**config.mk**
```make
export PLATFORM = ihp-sg13g2
export DESIGN_NAME = fas_serial_ctrl_flat
export DESIGN_NICKNAME = d
export VERILOG_FILES = /design/src/rtl/fas_serial_ctrl_if.sv /design/src/rtl/fas_serial_ctrl.sv /design/src/flat_wrapper.sv
export SDC_FILE = /design/constraint.sdc
export NUM_CORES = 1
export LEC_CHECK = 0
export BUFFER_PORTS_ARGS = -buffer_cell sg13g2_buf_2
export CAP_MARGIN = 25
export CORE_MARGIN = 20
export CORE_UTILIZATION = 59
export CTS_CLUSTER_DIAMETER = 80
export CTS_CLUSTER_SIZE = 6
export DETAILED_ROUTE_END_ITERATION = 8
export PLACE_DENSITY = 0.86
export SYNTH_ARGS = -nofsm -noshare
export SYNTH_HDL_FRONTEND = slang
export SYNTH_SLANG_ARGS = --single-unit
```
**constraint.sdc**
```tcl
create_clock -name clk -period 1.9 [get_ports clk]
set_input_delay 0.19 -clock clk [delete_from_list [all_inputs] [get_ports clk]]
set_output_delay 0.19 -clock clk [all_outputs]
set_load 0.005 [all_outputs]
```
**src/rtl/fas_serial_ctrl_if.sv**
```systemverilog
// Handshake and operand/result bundle for the bit-serial add/subtract sequencer.
// The master side issues requests; the slave side is the sequencer itself.
interface fas_serial_ctrl_if #(
    parameter int N = 8
);
    logic         start;
    logic [N-1:0] a_in;
    logic [N-1:0] b_in;
    logic         a_ns_in;
    logic         cin_in;
    logic         busy;
    logic         done;
    logic [N-1:0] result;
    logic         cout;
    logic         ovf;

    modport master (
        output start, a_in, b_in, a_ns_in, cin_in,
        input  busy, done, result, cout, ovf
    );

    modport slave (
        input  start, a_in, b_in, a_ns_in, cin_in,
        output busy, done, result, cout, ovf
    );
endinterface

```
**src/rtl/fas_serial_ctrl.sv**
```systemverilog
// Bit-serial N-bit add/subtract sequencer around a single 1-bit fas cell,
// processing operands LSB-first with the carry/borrow held in a flop.
module fas (
    input  logic a,
    input  logic b,
    input  logic cin,
    input  logic a_ns,
    output logic s,
    output logic cout
);
    assign s    = a ^ b ^ cin;
    // a_ns=1 gives the add carry, a_ns=0 gives the subtract borrow
    assign cout = a_ns ? ((a & b) | (a & cin) | (b & cin))
                       : ((~a & b) | (~a & cin) | (b & cin));
endmodule

module fas_serial_ctrl #(
    parameter int N = 8
) (
    input  logic                 clk,
    input  logic                 rst_n,
    fas_serial_ctrl_if.slave     bus
);
    localparam int CW = $clog2(N);

    typedef enum logic [1:0] {IDLE, RUN, DONE} state_t;

    state_t       state_reg;
    logic [N-1:0] a_sh_reg;
    logic [N-1:0] b_sh_reg;
    logic [N-1:0] res_reg;
    logic [CW-1:0] cnt_reg;
    logic         op_reg;
    logic         carry_reg;
    logic         a_msb_reg;
    logic         b_msb_reg;
    logic         busy_reg;
    logic         done_reg;
    logic         ovf_reg;

    logic         fas_s;
    logic         fas_cout;
    logic         ovf_next;

    fas u_fas (
        .a    (a_sh_reg[0]),
        .b    (b_sh_reg[0]),
        .cin  (carry_reg),
        .a_ns (op_reg),
        .s    (fas_s),
        .cout (fas_cout)
    );

    // Overflow is judged from the MSB the cell produces on the final RUN edge.
    always_comb begin
        ovf_next = 1'b0;
        if (op_reg) begin
            ovf_next = (a_msb_reg == b_msb_reg) && (fas_s != a_msb_reg);
        end else begin
            ovf_next = (a_msb_reg != b_msb_reg) && (fas_s != a_msb_reg);
        end
    end

    always_ff @(posedge clk or negedge rst_n) begin
        if (!rst_n) begin
            state_reg <= IDLE;
            a_sh_reg  <= '0;
            b_sh_reg  <= '0;
            res_reg   <= '0;
            cnt_reg   <= '0;
            op_reg    <= 1'b0;
            carry_reg <= 1'b0;
            a_msb_reg <= 1'b0;
            b_msb_reg <= 1'b0;
            busy_reg  <= 1'b0;
            done_reg  <= 1'b0;
            ovf_reg   <= 1'b0;
        end else begin
            done_reg <= 1'b0;
            case (state_reg)
                RUN: begin
                    res_reg   <= {fas_s, res_reg[N-1:1]};
                    a_sh_reg  <= {1'b0, a_sh_reg[N-1:1]};
                    b_sh_reg  <= {1'b0, b_sh_reg[N-1:1]};
                    carry_reg <= fas_cout;
                    cnt_reg   <= cnt_reg + CW'(1);
                    if (cnt_reg == CW'(N - 1)) begin
                        state_reg <= DONE;
                        busy_reg  <= 1'b0;
                        done_reg  <= 1'b1;
                        ovf_reg   <= ovf_next;
                    end
                end
                default: begin
                    // IDLE and DONE both accept a new request; results persist otherwise
                    if (bus.start) begin
                        state_reg <= RUN;
                        busy_reg  <= 1'b1;
                        a_sh_reg  <= bus.a_in;
                        b_sh_reg  <= bus.b_in;
                        op_reg    <= bus.a_ns_in;
                        carry_reg <= bus.cin_in;
                        cnt_reg   <= '0;
                        res_reg   <= '0;
                        a_msb_reg <= bus.a_in[N-1];
                        b_msb_reg <= bus.b_in[N-1];
                    end else begin
                        state_reg <= IDLE;
                    end
                end
            endcase
        end
    end

    assign bus.busy   = busy_reg;
    assign bus.done   = done_reg;
    assign bus.result = res_reg;
    assign bus.cout   = carry_reg;
    assign bus.ovf    = ovf_reg;
endmodule

```
**src/flat_wrapper.sv**
```systemverilog
// flat-port wrapper written by rule: the top's interface ports become plain ports
module fas_serial_ctrl_flat 
#(
    parameter int N = 8
)
  (clk, rst_n, bus_start, bus_a_in, bus_b_in, bus_a_ns_in, bus_cin_in, bus_busy, bus_done, bus_result, bus_cout, bus_ovf);
  fas_serial_ctrl_if #(.N(N)) bus_i ();
  input  logic clk;
  input  logic rst_n;
  input wire logic [$bits(bus_i.start)-1:0] bus_start;
  input wire logic [$bits(bus_i.a_in)-1:0] bus_a_in;
  input wire logic [$bits(bus_i.b_in)-1:0] bus_b_in;
  input wire logic [$bits(bus_i.a_ns_in)-1:0] bus_a_ns_in;
  input wire logic [$bits(bus_i.cin_in)-1:0] bus_cin_in;
  output wire logic [$bits(bus_i.busy)-1:0] bus_busy;
  output wire logic [$bits(bus_i.done)-1:0] bus_done;
  output wire logic [$bits(bus_i.result)-1:0] bus_result;
  output wire logic [$bits(bus_i.cout)-1:0] bus_cout;
  output wire logic [$bits(bus_i.ovf)-1:0] bus_ovf;
  assign bus_i.start = bus_start;
  assign bus_i.a_in = bus_a_in;
  assign bus_i.b_in = bus_b_in;
  assign bus_i.a_ns_in = bus_a_ns_in;
  assign bus_i.cin_in = bus_cin_in;
  assign bus_busy = bus_i.busy;
  assign bus_done = bus_i.done;
  assign bus_result = bus_i.result;
  assign bus_cout = bus_i.cout;
  assign bus_ovf = bus_i.ovf;
  fas_serial_ctrl #(.N(N)) u_core (.clk(clk), .rst_n(rst_n), .bus(bus_i));
endmodule
```
# Word level (Yosys, flattened, before mapping)
# Index checks and enable logic that the tools add are counted.
[op_classes] bitwise=13 mux=20 n_reduce_logical=6 eq_ne=6 addsub=1
[op_table] op="$mux W8" count=6
[op_table] op="$mux W1" count=10
[op_table] op="$mux W3" count=2
[op_table] op="$reduce_and A2 Y1" count=3
[op_table] op="$and A1 B1 Y1" count=5
[op_table] op="$mux W2" count=2
[op_table] op="$or A1 B1 Y1" count=4
[op_table] op="$add A3 B1 Y3 const B" count=1
[op_table] op="$eq A3 B3 Y1 const B" count=1
[op_table] op="$eq A2 B1 Y1 const B" count=1
[op_table] op="$logic_and A1 B1 Y1" count=2
[op_table] op="$ne A1 B1 Y1" count=2
[op_table] op="$ne A2 B1 Y1 const B" count=1
[op_table] op="$not A1 Y1" count=2
[op_table] op="$reduce_bool A2 Y1" count=1
[op_table] op="$xor A1 B1 Y1" count=2
[op_table] op="$eq A1 B1 Y1" count=1
[word_totals] ff_bits=36 elab_cells=58 output_inout_bits=12

# Longest topological paths before layout
# Gate-level depths: netlist (run 1).
[depth] ltp_word=6 depth_mapped=5 mapped_depth_nobuf=4

# By module
# Synthesis (run 1) repeated with hierarchy kept, for this count alone.
[hier_totals] cells_unflattened=169 hier_area_um2=3021.0
[by_module_without_submodules] mod="fas_serial_ctrl" instances=1 area_each_um2=2953.8 cells_per_inst=163 seq_area_each_um2=1763.6
[by_module_without_submodules] mod="fas" instances=1 area_each_um2=67.1 cells_per_inst=6 seq_area_each_um2=0.0

# Least setup slack after synthesis (run 1)
# OpenSTA, ideal clock, no wires.
[synth_timing] path_type="reg2reg" from="register u_core.state_reg[1]" to="register u_core.ovf_reg, in the netlist u_core.bus.ovf" arrival_ps=639 period_less_slack_ps=760 setup_slack_ps=1140 stages_incl_launch_ff=5 setup_ps=122 cell_sequence="dfrbpq_1 -> nand2b_2 -> nor3_2 -> nand4_1 -> nand3_1"
[synth_via] elab_chain_len=2
[synth_rtl] element="from (decl)" line_no="fas_serial_ctrl.sv:28" text="state_t state_reg;"
[synth_rtl] element="from (signal assigned)" line_no="fas_serial_ctrl.sv:66" text="state_reg <= IDLE;"
[synth_rtl] element="from (signal assigned)" line_no="fas_serial_ctrl.sv:88" text="state_reg <= DONE;"
[synth_rtl] element="from (signal assigned)" line_no="fas_serial_ctrl.sv:97" text="state_reg <= RUN;"
[synth_rtl] element="$eq A2 B1 Y1" line_no="fas_serial_ctrl.sv:80" text="case (state_reg)"
[synth_rtl] element="$reduce_and A2 Y1 (no line)"
[synth_rtl] element="to (signal assigned)" line_no="fas_serial_ctrl.sv:91" text="ovf_reg <= ovf_next;"
[synth_rtl] element="to (decl)" line_no="fas_serial_ctrl.sv:39" text="logic ovf_reg;"
# No other way between the ends.
# A chain may end at the register's enable or synchronous reset.

# Final worst setup path (run 1)
[layout_timing] from="register u_core.state_reg[0]" to="register u_core.a_sh_reg[4]"
[layout_via] elab_chain_len=2
[layout_rtl] element="$eq A2 B1 Y1 (*)" line_no="fas_serial_ctrl.sv:80"
[layout_rtl] element="$mux W8 or $reduce_bool A2 Y1 (tied branches)"
[layout_rtl] element="to (signal assigned)" line_no="fas_serial_ctrl.sv:83" text="a_sh_reg <= {1'b0, a_sh_reg[N-1:1]};"
[layout_rtl] element="to (signal assigned)" line_no="fas_serial_ctrl.sv:99" text="a_sh_reg <= bus.a_in;"
[layout_rtl] element="to (decl)" line_no="fas_serial_ctrl.sv:29" text="logic [N-1:0] a_sh_reg;"
# Every way passes the cells marked *; elsewhere a longest branch is shown, timed or not.

==> run_results.csv, run 1 <==
group,metric,value,unit
detailed_routing,drt_pass1_iterations,4,
cells_and_area,layoutNonFillerInstCount,219,
timing,max_freq,976,MHz
hold_path,holdCritPathClass,"primary input to flop",
power,powerDensity,758,nW/µm²
cts,cts.sink_count,36,
power,pwr-share-clk,13.4,%
grt,grt_pass1_vias,1311,
cts,htree_levels,3,
power,p_int,0.00196,W
die,nWellTaps,0,
grt,track_usage,6.10,%
timing,report.final.slew_viol_count,0,
place,io_buffers,32,
grt,antenna_found_initial,0,
timing,period_share,53.9,%
detailed_routing,wl_metal4,106,µm
logic_synthesis,synth_seq_cells,36,
detailed_routing,drtAntennaViolNets,0,
hold_path,holdPathStages,3,
timing,drv_fanout,0,
outcome,status,"finished clean",
cts,ctsResizeCount,0,
detailed_routing,metal2Wirelength,2910,µm
detailed_routing,detail_route.wl_per_cell,23.4,µm
cts,postCtsSetupBuffers,0,
die,start_util,61.9,%
logic_synthesis,ys_seq_area_share,59.4,%
power,p_sw,0.000660,W
cts,hold_buffers,0,
timing,skew,0.00299,ns
timing,setup_viol,0,
die,die_h,111,µm
detailed_routing,vias_per_cell,6.15,
cells_and_area,final_nets,238,
place,dp_hpwl,4030,µm
grt,overflow,0,
critical_path,crit_arrival,1.11,ns
power,sw_frac_of_total,25.2,%
critical_path,start_kind,"flop",
timing,fin_hold_ws,0.166,ns
detailed_routing,dr_wl_metal3,2100,µm
die,coreArea,4800,µm²
cts,cts.path.max_buffers,2,
timing,max_slew_margin,91.1,%
critical_path,crit_fanout,8,
timing,worst_pin_slew,0.224,ns
logic_synthesis,syn_inst,167,
detailed_routing,num_vias,1347,
place,gp_routability_congestion,0.511,
logic_synthesis,ys_types,21,
cts,clk_pin_slew_worst_paths,0.04,ns
grt,grt_max_degree,9,
cells_and_area,mostFrequentLayoutCell,"dfrbpq_1",
logic_synthesis,yosysWarningCount,1,
run,drv_cap,0,
timing,rsz0062_at_grt,"false",
power,sequentialPowerShare,60.9,%
timing,finalHoldViolCount,0,
power,ir_drop,6090,µV
logic_synthesis,syn_nets,188,
grt,grt_pass1_wl,8250,µm
cts,root_buffer,"buf_4",
cells_and_area,antennaDiodeCount,0,
place,dp.cells,206,
cells_and_area,final_cell_mix,"36 x dfrbpq_1, 32 x buf_2, 27 x nand2_1, 27 x o21ai_1, 18 x a21oi_1",
cells_and_area,area_growth,16.3,%
logic_synthesis,syn_area,2970,µm²
die,ios,33,
cts,cts_tree,"done",
detailed_routing,drc,0,
power,power_frac_comb,25.7,%
detailed_routing,drt_iter0_drc,109,
logic_synthesis,synth_area_per_cell,17.8,µm²
timing,min_period,1.02,ns
die,die_x,111,µm
critical_path,end_kind,"flop",
cts,insertion_delay,0.21,ns
power,power.leakage,105,nW
cells_and_area,drive_gt1_share,20.1,%
detailed_routing,drt-total-wl,5120,µm
critical_path,worstSetupPathType,"flop to flop",
critical_path,ff2ff_path_depth,5,
timing,setup_tns,0,ns
critical_path,required,1.99,ns
die,die_area,12300,µm²
cts,cts_buffers,9,
die,row_count,18,
[routing by layer]
metal	part of all wire, %	track usage [%]	up-vias
Metal1	-	-	690
Metal3	41	8.77	27
Metal2	57	16.7	630
Metal5	0	0	-
Metal4	2.1	0	0
[cell families after synthesis]
| group | after synthesis | synth area share (%) |
|---|---|---|
| multiplexers | 4 | 2.44 |
| buffers and inverters | 12 | 3.12 |
| XOR/XNOR | 5 | 2.44 |
| AO/OA/AOI/OAI | 46 | 14.2 |
| flip-flops | 36 | 59.4 |
| AND/OR/NAND/NOR | 64 | 18.4 |
[cell usage after synthesis]
master	count	share of area [%]
a21oi_1	18	5.5
buf_2	5	1.5
nand2_2	1	0.37
nand2_1	27	6.6
nand2b_2	1	0.49
buf_1	5	1.2
o21ai_1	27	8.2
mux2_1	4	2.4
nor3_1	1	0.31
nand4_1	1	0.37
xnor2_1	4	2.0
nand2b_1	10	3.1
inv_1	2	0.37
nand3b_1	2	0.86
nor3_2	1	0.55
nor2b_1	15	4.6
nor2_1	4	0.98
nand3_1	1	0.31
xor2_1	1	0.49
a21o_1	1	0.43
dfrbpq_1	36	59
[critical path, cell delays in order, from the launching register on]
cell and delay, ns:
dfrbpq_1 0.19, nor2b_1 0.18, buf_1 0.20, buf_1 0.20, nand2_1 0.08, o21ai_1 0.04
[power groups by stage]
stage | registers [W] | logic (W) | clock network (W)
finish | 0.00159 | 0.000674 | 0.000351
global route | 0.00162 | 0.000748 | 0.000388
floorplan | 0.00157 | 0.000469 | 0
global placement | 0.00159 | 0.000627 | 0
detailed placement | 0.00161 | 0.000671 | 0
CTS | 0.00160 | 0.000674 | 0.000358
[path summary, 6_finish.rpt]
path,from,end,slack (ns)
max,u_core.state_reg[0],u_core.a_sh_reg[4],0.88
max in group asynchronous,rst_n,u_core.bus.result[0],1.18
min in group asynchronous,rst_n,u_core.a_sh_reg[5],0.21
min,bus_b_in[7],u_core.b_sh_reg[7],0.17
max reg2reg,u_core.state_reg[0],u_core.a_sh_reg[4],0.88
min reg2reg,u_core.b_sh_reg[4],u_core.b_sh_reg[3],0.29
[cell type report]
class / count / area, µm²
timing repair buffer: 49 / 414
clock inverter: 4 / 21.8
clock buffer: 9 / 131
sequential: 36 / 1760
inverter: 2 / 10.9
multi-input combinational: 119 / 1110
fill: 217 / 1350
[metrics by stage]
step           utilization (%)  total power (W)  cell area (µm²)  setup slack (ns)
5_1_grt                   72.0          0.00275             3450             0.728
3_3_place_gp              68.8          0.00222             3300             0.925
3_5_place_dp              68.8          0.00228             3300             0.886
4_1_cts                   72.0          0.00263             3450             0.867
6_report                  72.0          0.00262             3450             0.875
2_1_floorplan                -          0.00204             2970              1.14
No activity file was read; power rests on OpenSTA's default activity.
==> run 2: changes to the inputs <==
CORE_ASPECT_RATIO = 0.7   (was not set)
CORE_UTILIZATION = 54   (was 59)
PLACE_DENSITY = 0.8   (was 0.86)
clock period = 1 ns   (was 1.9 ns; I/O delays follow)
==> run 2 against run 1 <==
Global-route usage grew 0.094 points. Power grew 91%. Sequential power grew 91%. Highest routed layer unchanged.
==> run_results.csv, run 2 (synthesis gave the netlist of run 1 again) <==
group,metric,value,unit
die,die_h,102,µm
detailed_routing,vias_per_cell,5.75,
detailed_routing,num_vias,1306,
detailed_routing,wl_metal4,109,µm
power,powerDensity,1420,nW/µm²
timing,setup_viol,0,
die,coreArea,5010,µm²
timing,fin_hold_ws,0.0651,ns
detailed_routing,drtAntennaViolNets,0,
timing,max_slew_margin,91.0,%
grt,antenna_found_initial,0,
timing,min_period,0.891,ns
cells_and_area,area_growth,18.5,%
cts,cts_tree,"done",
place,gp_routability_congestion,0.505,
timing,rsz0062_at_grt,"false",
die,row_count,15,
critical_path,start_kind,"flop",
die,die_x,129,µm
hold_path,holdCritPathClass,"primary input to flop",
timing,setup_tns,0,ns
grt,grt_max_degree,9,
critical_path,crit_arrival,0.99,ns
timing,finalHoldViolCount,0,
critical_path,required,1.10,ns
detailed_routing,detail_route.wl_per_cell,23.9,µm
cts,clk_pin_slew_worst_paths,0.04,ns
cells_and_area,drive_gt1_share,21.1,%
timing,max_freq,1120,MHz
timing,period_share,89.1,%
die,die_area,13100,µm²
cts,postCtsSetupBuffers,0,
place,dp_hpwl,4350,µm
critical_path,crit_fanout,8,
timing,drv_fanout,0,
timing,layout_setup_ws,0.109,ns
run,drv_cap,0,
die,nWellTaps,0,
cts,ctsResizeCount,0,
detailed_routing,drt_iter0_drc,73,
place,place_ws,0.117,ns
place,io_buffers,32,
cells_and_area,antennaDiodeCount,0,
power,power.leakage,111,nW
cts,cts.sink_count,36,
cts,cts.path.max_buffers,2,
die,start_util,59.3,%
timing,worst_pin_slew,0.227,ns
grt,track_usage,6.20,%
power,ir_drop,7590,µV
cells_and_area,final_cell_mix,"36 x buf_2, 36 x dfrbpq_1, 27 x nand2_1, 27 x o21ai_1, 21 x buf_1",
critical_path,end_kind,"flop",
cts,htree_levels,3,
outcome,status,"finished clean",
cts,insertion_delay,0.22,ns
grt,grt_pass1_wl,8790,µm
cells_and_area,fill_cells,248,
detailed_routing,drc,0,
timing,report.final.slew_viol_count,0,
critical_path,worstSetupPathType,"flop to flop",
die,ios,33,
grt,grt_pass1_vias,1420,
detailed_routing,drt-total-wl,5430,µm
cells_and_area,final_nets,246,
detailed_routing,dr_wl_metal3,2350,µm
timing,skew,0.00415,ns
grt,overflow,0,
detailed_routing,drt_pass1_iterations,4,
cts,cts_buffers,9,
detailed_routing,metal2Wirelength,2970,µm
cts,root_buffer,"buf_4",
cts,hold_buffers,0,
cells_and_area,final_core_util,70.3,%
[run 2: cell types whose count changed in the layout (fill, tap and decap cells not counted)]
| cell | before | now |
|---|---|---|
| buf_2 | 32 | 36 |
| buf_1 | 17 | 21 |
[run 2: path summary, 6_finish.rpt]
kind,depth (start not counted),slack [ns],from,endpoint
worst min register to register,2,0.29,u_core.b_sh_reg[5],u_core.b_sh_reg[4]
worst min-delay path,3,0.07,bus_a_in[7],u_core.a_sh_reg[7]
max in group asynchronous,2,0.61,rst_n,u_core.b_sh_reg[1]
worst max-delay path,5,0.11,u_core.state_reg[0],u_core.a_sh_reg[5]
worst max register to register,5,0.11,u_core.state_reg[0],u_core.a_sh_reg[5]
min in group asynchronous,1,0.10,rst_n,u_core.bus.busy
[run 2: worst max-delay path, cell delays in order (launching register included)]
cell      delay, ns
dfrbpq_1       0.19
nor2b_1        0.12
buf_2          0.14
buf_1          0.17
nand2_1        0.10
o21ai_1        0.04
[run 2: stage by stage]
stage	power [W]	area, µm²	cells
6_report	0.00500	3520	227
5_1_grt	0.00529	3520	227
4_1_cts	0.00503	3520	227
3_5_place_dp	0.00437	3370	214
3_3_place_gp	0.00427	3370	214
2_1_floorplan	0.00388	2970	167
[run 2: report_power, final]
part           internal (W)  switching, W
combinational      0.000622      0.000681
clock              0.000341      0.000318
sequential          0.00278      0.000255
[run 2: area by class of cell]
cell class | instances | area [µm²] | share of cell area (%)
timing repair buffer | 57 | 479 | 13.6
sequential | 36 | 1760 | 50.1
clock inverter | 4 | 21.8 | 0.619
inverter | 2 | 10.9 | 0.309
clock buffer | 9 | 131 | 3.71
multi-input combinational | 119 | 1110 | 31.6
[run 2: per-layer routing]
metal	up-vias	part of all wire, %	track usage, %
Metal5	-	0	0
Metal4	0	2.0	0
Metal3	22	43	9.70
Metal2	580	55	15.7
Metal1	704	-	-
